### src/rtl/sp_ram_pkg.sv
// Shared types and parameter legality helpers for the sp_ram_ctrl slice.
package sp_ram_pkg;

  typedef enum logic {
    ST_CLEAR = 1'b0,
    ST_READY = 1'b1
  } state_t;

  localparam int unsigned RD_LAT_MIN = 1;
  localparam int unsigned RD_LAT_MAX = 2;

  function automatic bit rd_lat_legal(input int unsigned lat);
    return (lat == RD_LAT_MIN) || (lat == RD_LAT_MAX);
  endfunction

  function automatic bit data_w_legal(input int unsigned w);
    return (w != 0) && (w % 8 == 0);
  endfunction

endpackage

### src/rtl/sp_ram_array.sv
// Single-port storage with per-byte write strobes and a one-cycle registered read.
module sp_ram_array
  import sp_ram_pkg::*;
#(
  parameter int unsigned ADDR_W = 8,
  parameter int unsigned DATA_W = 8
) (
  input  logic                  clk,
  input  logic                  rst_n,
  input  logic                  we,
  input  logic                  re,
  input  logic [DATA_W/8-1:0]   be,
  input  logic [ADDR_W-1:0]     addr,
  input  logic [DATA_W-1:0]     wdata,
  output logic [DATA_W-1:0]     rdata
);

  localparam int unsigned DEPTH = 1 << ADDR_W;
  localparam int unsigned NB    = DATA_W / 8;

  logic [DATA_W-1:0] mem [DEPTH];

  always_ff @(posedge clk) begin
    for (int unsigned i = 0; i < NB; i++) begin
      if (we && be[i]) begin
        mem[addr][8*i +: 8] <= wdata[8*i +: 8];
      end
    end
  end

  // Read register holds between reads so the top can expose it directly.
  always_ff @(posedge clk) begin
    if (!rst_n) begin
      rdata <= '0;
    end else if (re) begin
      rdata <= mem[addr];
    end
  end

endmodule

### src/rtl/sp_ram_ctrl.sv
// Valid/ready front end for sp_ram_array: post-reset clear, request handshake
// and optional second read stage for RD_LAT=2.
module sp_ram_ctrl
  import sp_ram_pkg::*;
#(
  parameter int unsigned ADDR_W         = 8,
  parameter int unsigned DATA_W         = 8,
  parameter int unsigned RD_LAT         = 1,
  parameter bit          CLEAR_ON_RESET = 1'b1
) (
  input  logic                  clk,
  input  logic                  rst_n,
  input  logic                  en,
  input  logic                  req_valid,
  output logic                  req_ready,
  input  logic                  req_write,
  input  logic [ADDR_W-1:0]     req_addr,
  input  logic [DATA_W-1:0]     req_wdata,
  input  logic [DATA_W/8-1:0]   req_be,
  output logic                  rd_valid,
  output logic [DATA_W-1:0]     rd_data,
  output logic                  init_done
);

  if (!data_w_legal(DATA_W)) begin : g_bad_data_w
    $error("sp_ram_ctrl: DATA_W must be a non-zero multiple of 8");
  end
  if (!rd_lat_legal(RD_LAT)) begin : g_bad_rd_lat
    $error("sp_ram_ctrl: RD_LAT must be 1 or 2");
  end

  state_t              state_q, state_d;
  logic [ADDR_W-1:0]   clr_cnt;
  logic                clearing;
  logic                accept;
  logic                rd_fire;
  logic                rd_v1;
  logic                arr_we;
  logic [DATA_W/8-1:0] arr_be;
  logic [ADDR_W-1:0]   arr_addr;
  logic [DATA_W-1:0]   arr_wdata;
  logic [DATA_W-1:0]   arr_rdata;

  // init_done follows the next state, so ready trails the reset release by one
  // cycle when no clear is configured.
  always_ff @(posedge clk) begin
    if (!rst_n) begin
      state_q   <= CLEAR_ON_RESET ? ST_CLEAR : ST_READY;
      clr_cnt   <= '0;
      init_done <= 1'b0;
      rd_v1     <= 1'b0;
    end else begin
      state_q   <= state_d;
      init_done <= (state_d == ST_READY);
      rd_v1     <= rd_fire;
      if (state_q == ST_CLEAR) begin
        clr_cnt <= clr_cnt + 1'b1;
      end
    end
  end

  always_comb begin
    state_d = state_q;
    if (state_q == ST_CLEAR && clr_cnt == '1) begin
      state_d = ST_READY;
    end
  end

  always_comb begin
    clearing  = (state_q == ST_CLEAR);
    req_ready = en && (state_q == ST_READY) && init_done;
    accept    = req_valid && req_ready;
    rd_fire   = accept && !req_write;
    arr_we    = clearing || (accept && req_write);
    arr_be    = clearing ? '1      : req_be;
    arr_addr  = clearing ? clr_cnt : req_addr;
    arr_wdata = clearing ? '0      : req_wdata;
  end

  sp_ram_array #(
    .ADDR_W (ADDR_W),
    .DATA_W (DATA_W)
  ) u_array (
    .clk   (clk),
    .rst_n (rst_n),
    .we    (arr_we),
    .re    (rd_fire),
    .be    (arr_be),
    .addr  (arr_addr),
    .wdata (arr_wdata),
    .rdata (arr_rdata)
  );

  if (RD_LAT == 2) begin : g_lat2
    logic              rd_v2;
    logic [DATA_W-1:0] rd_d2;

    always_ff @(posedge clk) begin
      if (!rst_n) begin
        rd_v2 <= 1'b0;
        rd_d2 <= '0;
      end else begin
        rd_v2 <= rd_v1;
        if (rd_v1) begin
          rd_d2 <= arr_rdata;
        end
      end
    end

    assign rd_valid = rd_v2;
    assign rd_data  = rd_d2;
  end else begin : g_lat1
    assign rd_valid = rd_v1;
    assign rd_data  = arr_rdata;
  end

endmodule

### config.mk
export PLATFORM = ihp-sg13g2
export DESIGN_NAME = sp_ram_ctrl
export DESIGN_NICKNAME = d
export VERILOG_FILES = /design/src/rtl/sp_ram_pkg.sv /design/src/rtl/sp_ram_array.sv /design/src/rtl/sp_ram_ctrl.sv
export SDC_FILE = /design/constraint.sdc
export NUM_CORES = 2
export LEC_CHECK = 0
export ABC_AREA = 1
export BUFFER_PORTS_ARGS = -buffer_cell sg13g2_buf_2
export CORE_MARGIN = 22
export CORE_UTILIZATION = 50
export CTS_BUF_LIST = sg13g2_buf_2
export DETAILED_ROUTE_END_ITERATION = 10
export PLACE_DENSITY_LB_ADDON = 0.1
export RECOVER_POWER = 50
export SYNTH_ARGS = -nofsm -noshare
export SYNTH_HDL_FRONTEND = slang
export SYNTH_SLANG_ARGS = --single-unit
### constraint.sdc
create_clock -name clk -period 2.1 [get_ports clk]
set_input_delay 0.63 -clock clk [delete_from_list [all_inputs] [get_ports clk]]
set_output_delay 0.63 -clock clk [all_outputs]
set_load 0.02 [all_outputs]
-- Word level (Yosys, flattened, before mapping)
Memory sizes are Yosys's and may differ from the RTL's. A register that Yosys moved wholly into a read port is not among the register bits.
Index checks and enable logic that the tools add are counted.
- bits in registers: 10
- memory bits (writable): 2048
- memories kept: 1
- equal/unequal tests: 1
- bitwise logic cells: 1
- reduce and logical (&&, ||, !) cells: 10
- $add $sub $neg: 1
- multiplexer cells: 5
- memories (name ; words ; bits a word ; rd ports ; clocked after memory_dff ; write ports ; line ; source):
    u_array.mem ; 256 ; 8 ; 1 ; 1 ; 1 ; sp_ram_array.sv:21 ; logic [DATA_W-1:0] mem [DEPTH];
- operators with widths (kind ; number):
    $mux W8 ; 2
    $add A8 B1 Y8 const B ; 1
    $eq A8 B8 Y1 const B ; 1
    $logic_and A1 B1 Y1 ; 7
    $mux W1 ; 3
    $logic_not A1 Y1 ; 2
    $logic_or A1 B1 Y1 ; 1
    $not A1 Y1 ; 1

-- Logic depth before layout (Yosys ltp)
- depth in word-level cells: 8
- mapped depth: 22

-- Hierarchy
Synthesis repeated with hierarchy kept, for this count alone.
- cells, all modules: 12164
- area, all modules: 192809.7 µm²
- by module, submodules not included (module ; area each (µm²) ; cells an instance ; times used):
    sp_ram_array ; 191652.1 ; 12071 ; 1
    sp_ram_ctrl ; 1157.6 ; 93 ; 1

-- Least setup slack after synthesis
No wires, ideal clock.
- path type: in2reg
- start point: input req_addr[1]
- end point: register u_array.rdata[3] (read register of u_array.mem)
- path slack: 159 ps
- library setup time: 123 ps
- cell stages on the path: 19
- data arrival time: 1818 ps
- required time: 1977 ps
- cells stage by stage: inv_1 -> nand2_1 -> nand2_2 -> buf_8 -> nor2_2 -> buf_8 -> buf_16 -> buf_16 -> buf_16 -> buf_16 -> buf_8 -> a22oi_1 -> a21oi_1 -> nor2_2 -> nand2_1 -> nand2_1 -> nand3_1 -> nor2_2 -> a21oi_2
- cells in the longest elaborated chain, start to end: 1
- RTL lines (item ; line ; source):
    start: declaration ; sp_ram_ctrl.sv:17 ; input logic [ADDR_W-1:0] req_addr,
    $mux W8 ; sp_ram_ctrl.sv:76 ; arr_addr = clearing ? clr_cnt : req_addr;
    end: declaration ; sp_ram_array.sv:15 ; output logic [DATA_W-1:0] rdata
Every way passes these cells.
A chain may end at the register's enable or synchronous reset.

-- Worst setup path in the final report
- start point: register state_q
- end point: register u_array.rdata[3] (read register of u_array.mem)
- cells in the longest elaborated chain, start to end: 4
- elaborated cells between the ends (all ways): 5
- classes of those cells: mux (1); reduce/logical (4)
- RTL lines (item ; line ; source):
    start: declaration ; sp_ram_ctrl.sv:32 ; state_t state_q, state_d;
    start signal: assignment ; sp_ram_ctrl.sv:48 ; state_q <= CLEAR_ON_RESET ? ST_CLEAR : ST_READY;
    start signal: assignment ; sp_ram_ctrl.sv:53 ; state_q <= state_d;
    $logic_and A1 B1 Y1 (2 in series) ; sp_ram_ctrl.sv:71 ; req_ready = en && (state_q == ST_READY) && init_done;
    $logic_and A1 B1 Y1 ; sp_ram_ctrl.sv:72 ; accept = req_valid && req_ready;
    $logic_and A1 B1 Y1 ; sp_ram_ctrl.sv:73 ; rd_fire = accept && !req_write;
Parallel ways exist; a longest one is shown, timed or not.

==> impl_metrics.tcl <==
set metrics [dict create \
    wire_per_inst_um 29.55 \
    synth_common_cells "nand2_1 (4344), o21ai_1 (2263), dfrbpq_1 (2066)" \
    multi_input_area_sq_um 69600 \
    coreArea_sq_um 380300 \
    timing.final.ws_setup_ns -0.2738 \
    place_congestion 0.4824 \
    ys_seq_area_share_pct 53.07 \
    cp_slowest_cell "dfrbpq_2" \
    htreeDepth 7 \
    pwr_density_cell_nw_per_um2 322.8 \
    drv_fanout 1 \
    cts_tree "built" \
    crit_path_cell_trace "buf_16, buf_1, buf_8, buf_16, inv_16, nand2_2, nand2_2, buf_1, buf_8, buf_1, buf_1, nand3_1, nand2_1, nor2_1, nor2_1, nor2_1, nand2_2, nand2_2, nand2_1, nor2_1, nor2b_1, nor2_2, a21oi_2" \
    power_frac_comb_pct 4.3 \
    slew_violations 0 \
    drc_errors 0 \
    ys.warnings.count 1 \
    dr.pass1.iters 5 \
    synthCells 11920 \
    netSwitchingPower_mw 12.59 \
    max_freq_mhz 421.3 \
    drive_above_1_share_pct 18.19 \
    wirelength_mm 473.9 \
    hold_viol 0 \
    yosysTopAreaCellShare_pct 53.07 \
    grt_first_pass_wirelength_mm 685.5 \
    synth-simple-area-share_pct 22.81 \
    well_tap_count 0 \
    syn_area_sq_um 190700 \
    regArea_sq_um 101200 \
    ff2ff_setup_slack_ns -0.27 \
    slowest_delay_ns 0.21 \
    violations "max-fanout violations, negative setup slack" \
    ys_ff_latch 2066 \
    ys_types 27 \
    fin_skew_ns 0.07834 \
    rsz0062_at_grt "true" \
    cp_max_fo 8 \
    cts_sinks 2066 \
    r2r_cells 23 \
    grt_max_degree 17 \
    cts_made_buffers 651 \
    synth_compound_area_share_pct 12.73 \
    synth-xor-area-share_pct 0 \
    hold_start "req_addr[6]" \
    yosysMostFrequentCell "nand2_1" \
    area_delta_synth_final_pct 18.89 \
    die_h_um 661.6 \
    port_buffers 32 \
    initial_core_util_pct 50.15 \
    clk_path_buf_depth 4 \
    nets 15850 \
    clk_pin_slew_ns 0.06 \
    post-place-ws_ns -0.8785 \
    slew_headroom_pct 79.38 \
    die_w_um 661.6 \
    p_sw_share_pct 17.19 \
    holdWs_ns 0.2097 \
    synthMuxAreaShare_pct 0 \
    grt_usage_pct 13.49 \
    antenna_found_initial 5 \
    first_global_vias 89950 \
    min_period_ns 2.374 \
    startpoint_type "flop" \
    synth_top_flop_cell "dfrbpq_1" \
    p_int_mw 60.61 \
    fillers 20890 \
    arrival_ns 3.23 \
    drv_cap 0 \
    die_area_sq_um 437700 \
    synth_comb_area_leader "simple AND/OR/NAND/NOR gates" \
    worst_pin_slew_ns 0.5170 \
    first_iter_violations 5414 \
    yosys.area.top_type "dfrbpq_1" \
    period_share_pct 113.0 \
    vias_per_cell 5.637 \
    netlist_top_cells_area "dfrbpq_1 (53%), nand2_1 (17%), o21ai_1 (11%)" \
    reg2reg_to "u_array.rdata[3]$_SDFFE_PN0P_" \
    drt.antenna.violating_nets 0 \
    p_leak_nw 10680 \
    setup_violations 1477 \
    rows 163 \
    clock_power_share_pct 23.3 \
    seqPwrFrac_pct 72.4 \
    hp-class "in2reg" \
    timing.rr.start "state_q$_SDFFE_PN0P_" \
    root_buffer "buf_2" \
    peakVddDrop_mv 14.51 \
    io_pins 33 \
    worst_setup_path_end_kind "flop" \
    clk_latency_ns 1.03 \
    avgSynthCellArea_sq_um 16.00 \
    holdPathStages 9 \
    critPathRequiredTime_ns 2.95 \
    outcome "complete, but fails checks" \
    dr_total_vias 90400 \
    hold-path-endpoint "u_array.rdata[2]$_SDFFE_PN0P_" \
    path_class "reg2reg" \
    place_hpwl_mm 363.1 \
    grt-ovfl-total 0 \
]
-- layout make-up --
cell class	count	share of cell area [%]
Multi-Input combinational cell	8448	30.70
Antenna cell	1	0.002400
Sequential cell	2066	44.64
Tie cell	2066	6.613
Timing Repair Buffer	2350	14.27
Clock buffer	657	2.629
Clock inverter	206	0.5105
Inverter	244	0.6401
-- placed cells by master (no fill, tap or decap), drive strengths merged, types with 17 or more instances in the layout --
cell type,Yosys,routed
nor2b,17,17
nor2,1143,1143
nand2,4455,4455
a21oi,142,142
a22oi,220,220
nand3,179,179
buf,1159,2998
o21ai,2263,2263
dfrbpq,2066,2066
tiehi,1,2066
inv,244,450
nor3,24,24
-- worst max-delay path by stage --
stage | cells past startpoint | startpoint | slack (ns) | endpoint
finish | 23 | state_q$_SDFFE_PN0P_ | -0.27 | u_array.rdata[3]$_SDFFE_PN0P_
global route | 6 | state_q$_SDFFE_PN0P_ | -0.43 | req_ready
CTS | 6 | state_q$_SDFFE_PN0P_ | -0.26 | req_ready
detailed placement | 14 | req_addr[1] | -0.88 | u_array.mem[43][0]$_DFFE_PP_
global placement | 20 | req_addr[3] | -0.95 | u_array.rdata[1]$_SDFFE_PN0P_
floorplan | 19 | req_addr[1] | 0.16 | u_array.rdata[3]$_SDFFE_PN0P_
-- metrics by stage --
step                TNS (ns)  instance area, sq um  total power, mW  std cells  utilization (%)
floorplan                  0                205700            55.69      13980                -
CTS                   -1.869                224100            72.66      15990            58.93
global placement     -965.82                213200            56.48      15050            56.05
finish               -100.57                226800            73.21      16040            59.62
detailed placement   -985.39                213200            56.50      15060            56.05
global route         -329.67                226700            74.91      16040            59.62
-- per-layer routing --
layer   up-vias  wire, um  track usage (%)  share of wire [%]
Metal1    45700         -                -                  -
Metal2    42180    236800            31.84                 50
Metal3     2500    211500            22.22                 45
Metal4       15     25550           0.8314                5.4
Metal5        -       112                0              0.024
-- worst max-delay path, delay by kind of cell (launching register included) --
family / cells / cell delay [ns]
compound gates: 1 / 0.05
buf+inv: 9 / 0.96
simple gates: 13 / 0.98
flops: 1 / 0.21
-- cell families after synthesis --
group	count (synthesis)
DFF	2066
buffers and inverters	1403
other	1
AOI/OAI and AO/OA	2625
and+or+nand+nor	5823
-- repair_timing --
| action | in CTS | in global routing |
|---|---|---|
| resized for setup | 535 | 365 |
| setup endpoints to repair | 1458 | 1380 |
| hold buffers | 8 | 1 |
| endpoints found under the hold margin | 35 | 2 |
| setup buffers | 75 | 59 |
| pin swaps | 151 | 131 |
-- power groups by stage --
| stage | Sequential, mW | Combinational (mW) | Clock [mW] |
|---|---|---|---|
| floorplan | 53.8 | 1.84 | 0 |
| global placement | 53.9 | 2.63 | 0 |
| detailed placement | 53.9 | 2.64 | 0 |
| CTS | 53.0 | 2.93 | 16.7 |
| global route | 52.9 | 3.39 | 18.6 |
| finish | 53.0 | 3.15 | 17.1 |
-- flip-flops by register name (all words and copies together) (netlist names) --
| name | flops |
|---|---|
| u_array.mem | 2048 |
| clr_cnt | 8 |
| u_array.rdata | 8 |
| rd_valid | 1 |
| state_q | 1 |
Power figures use the tool's default switching activity.
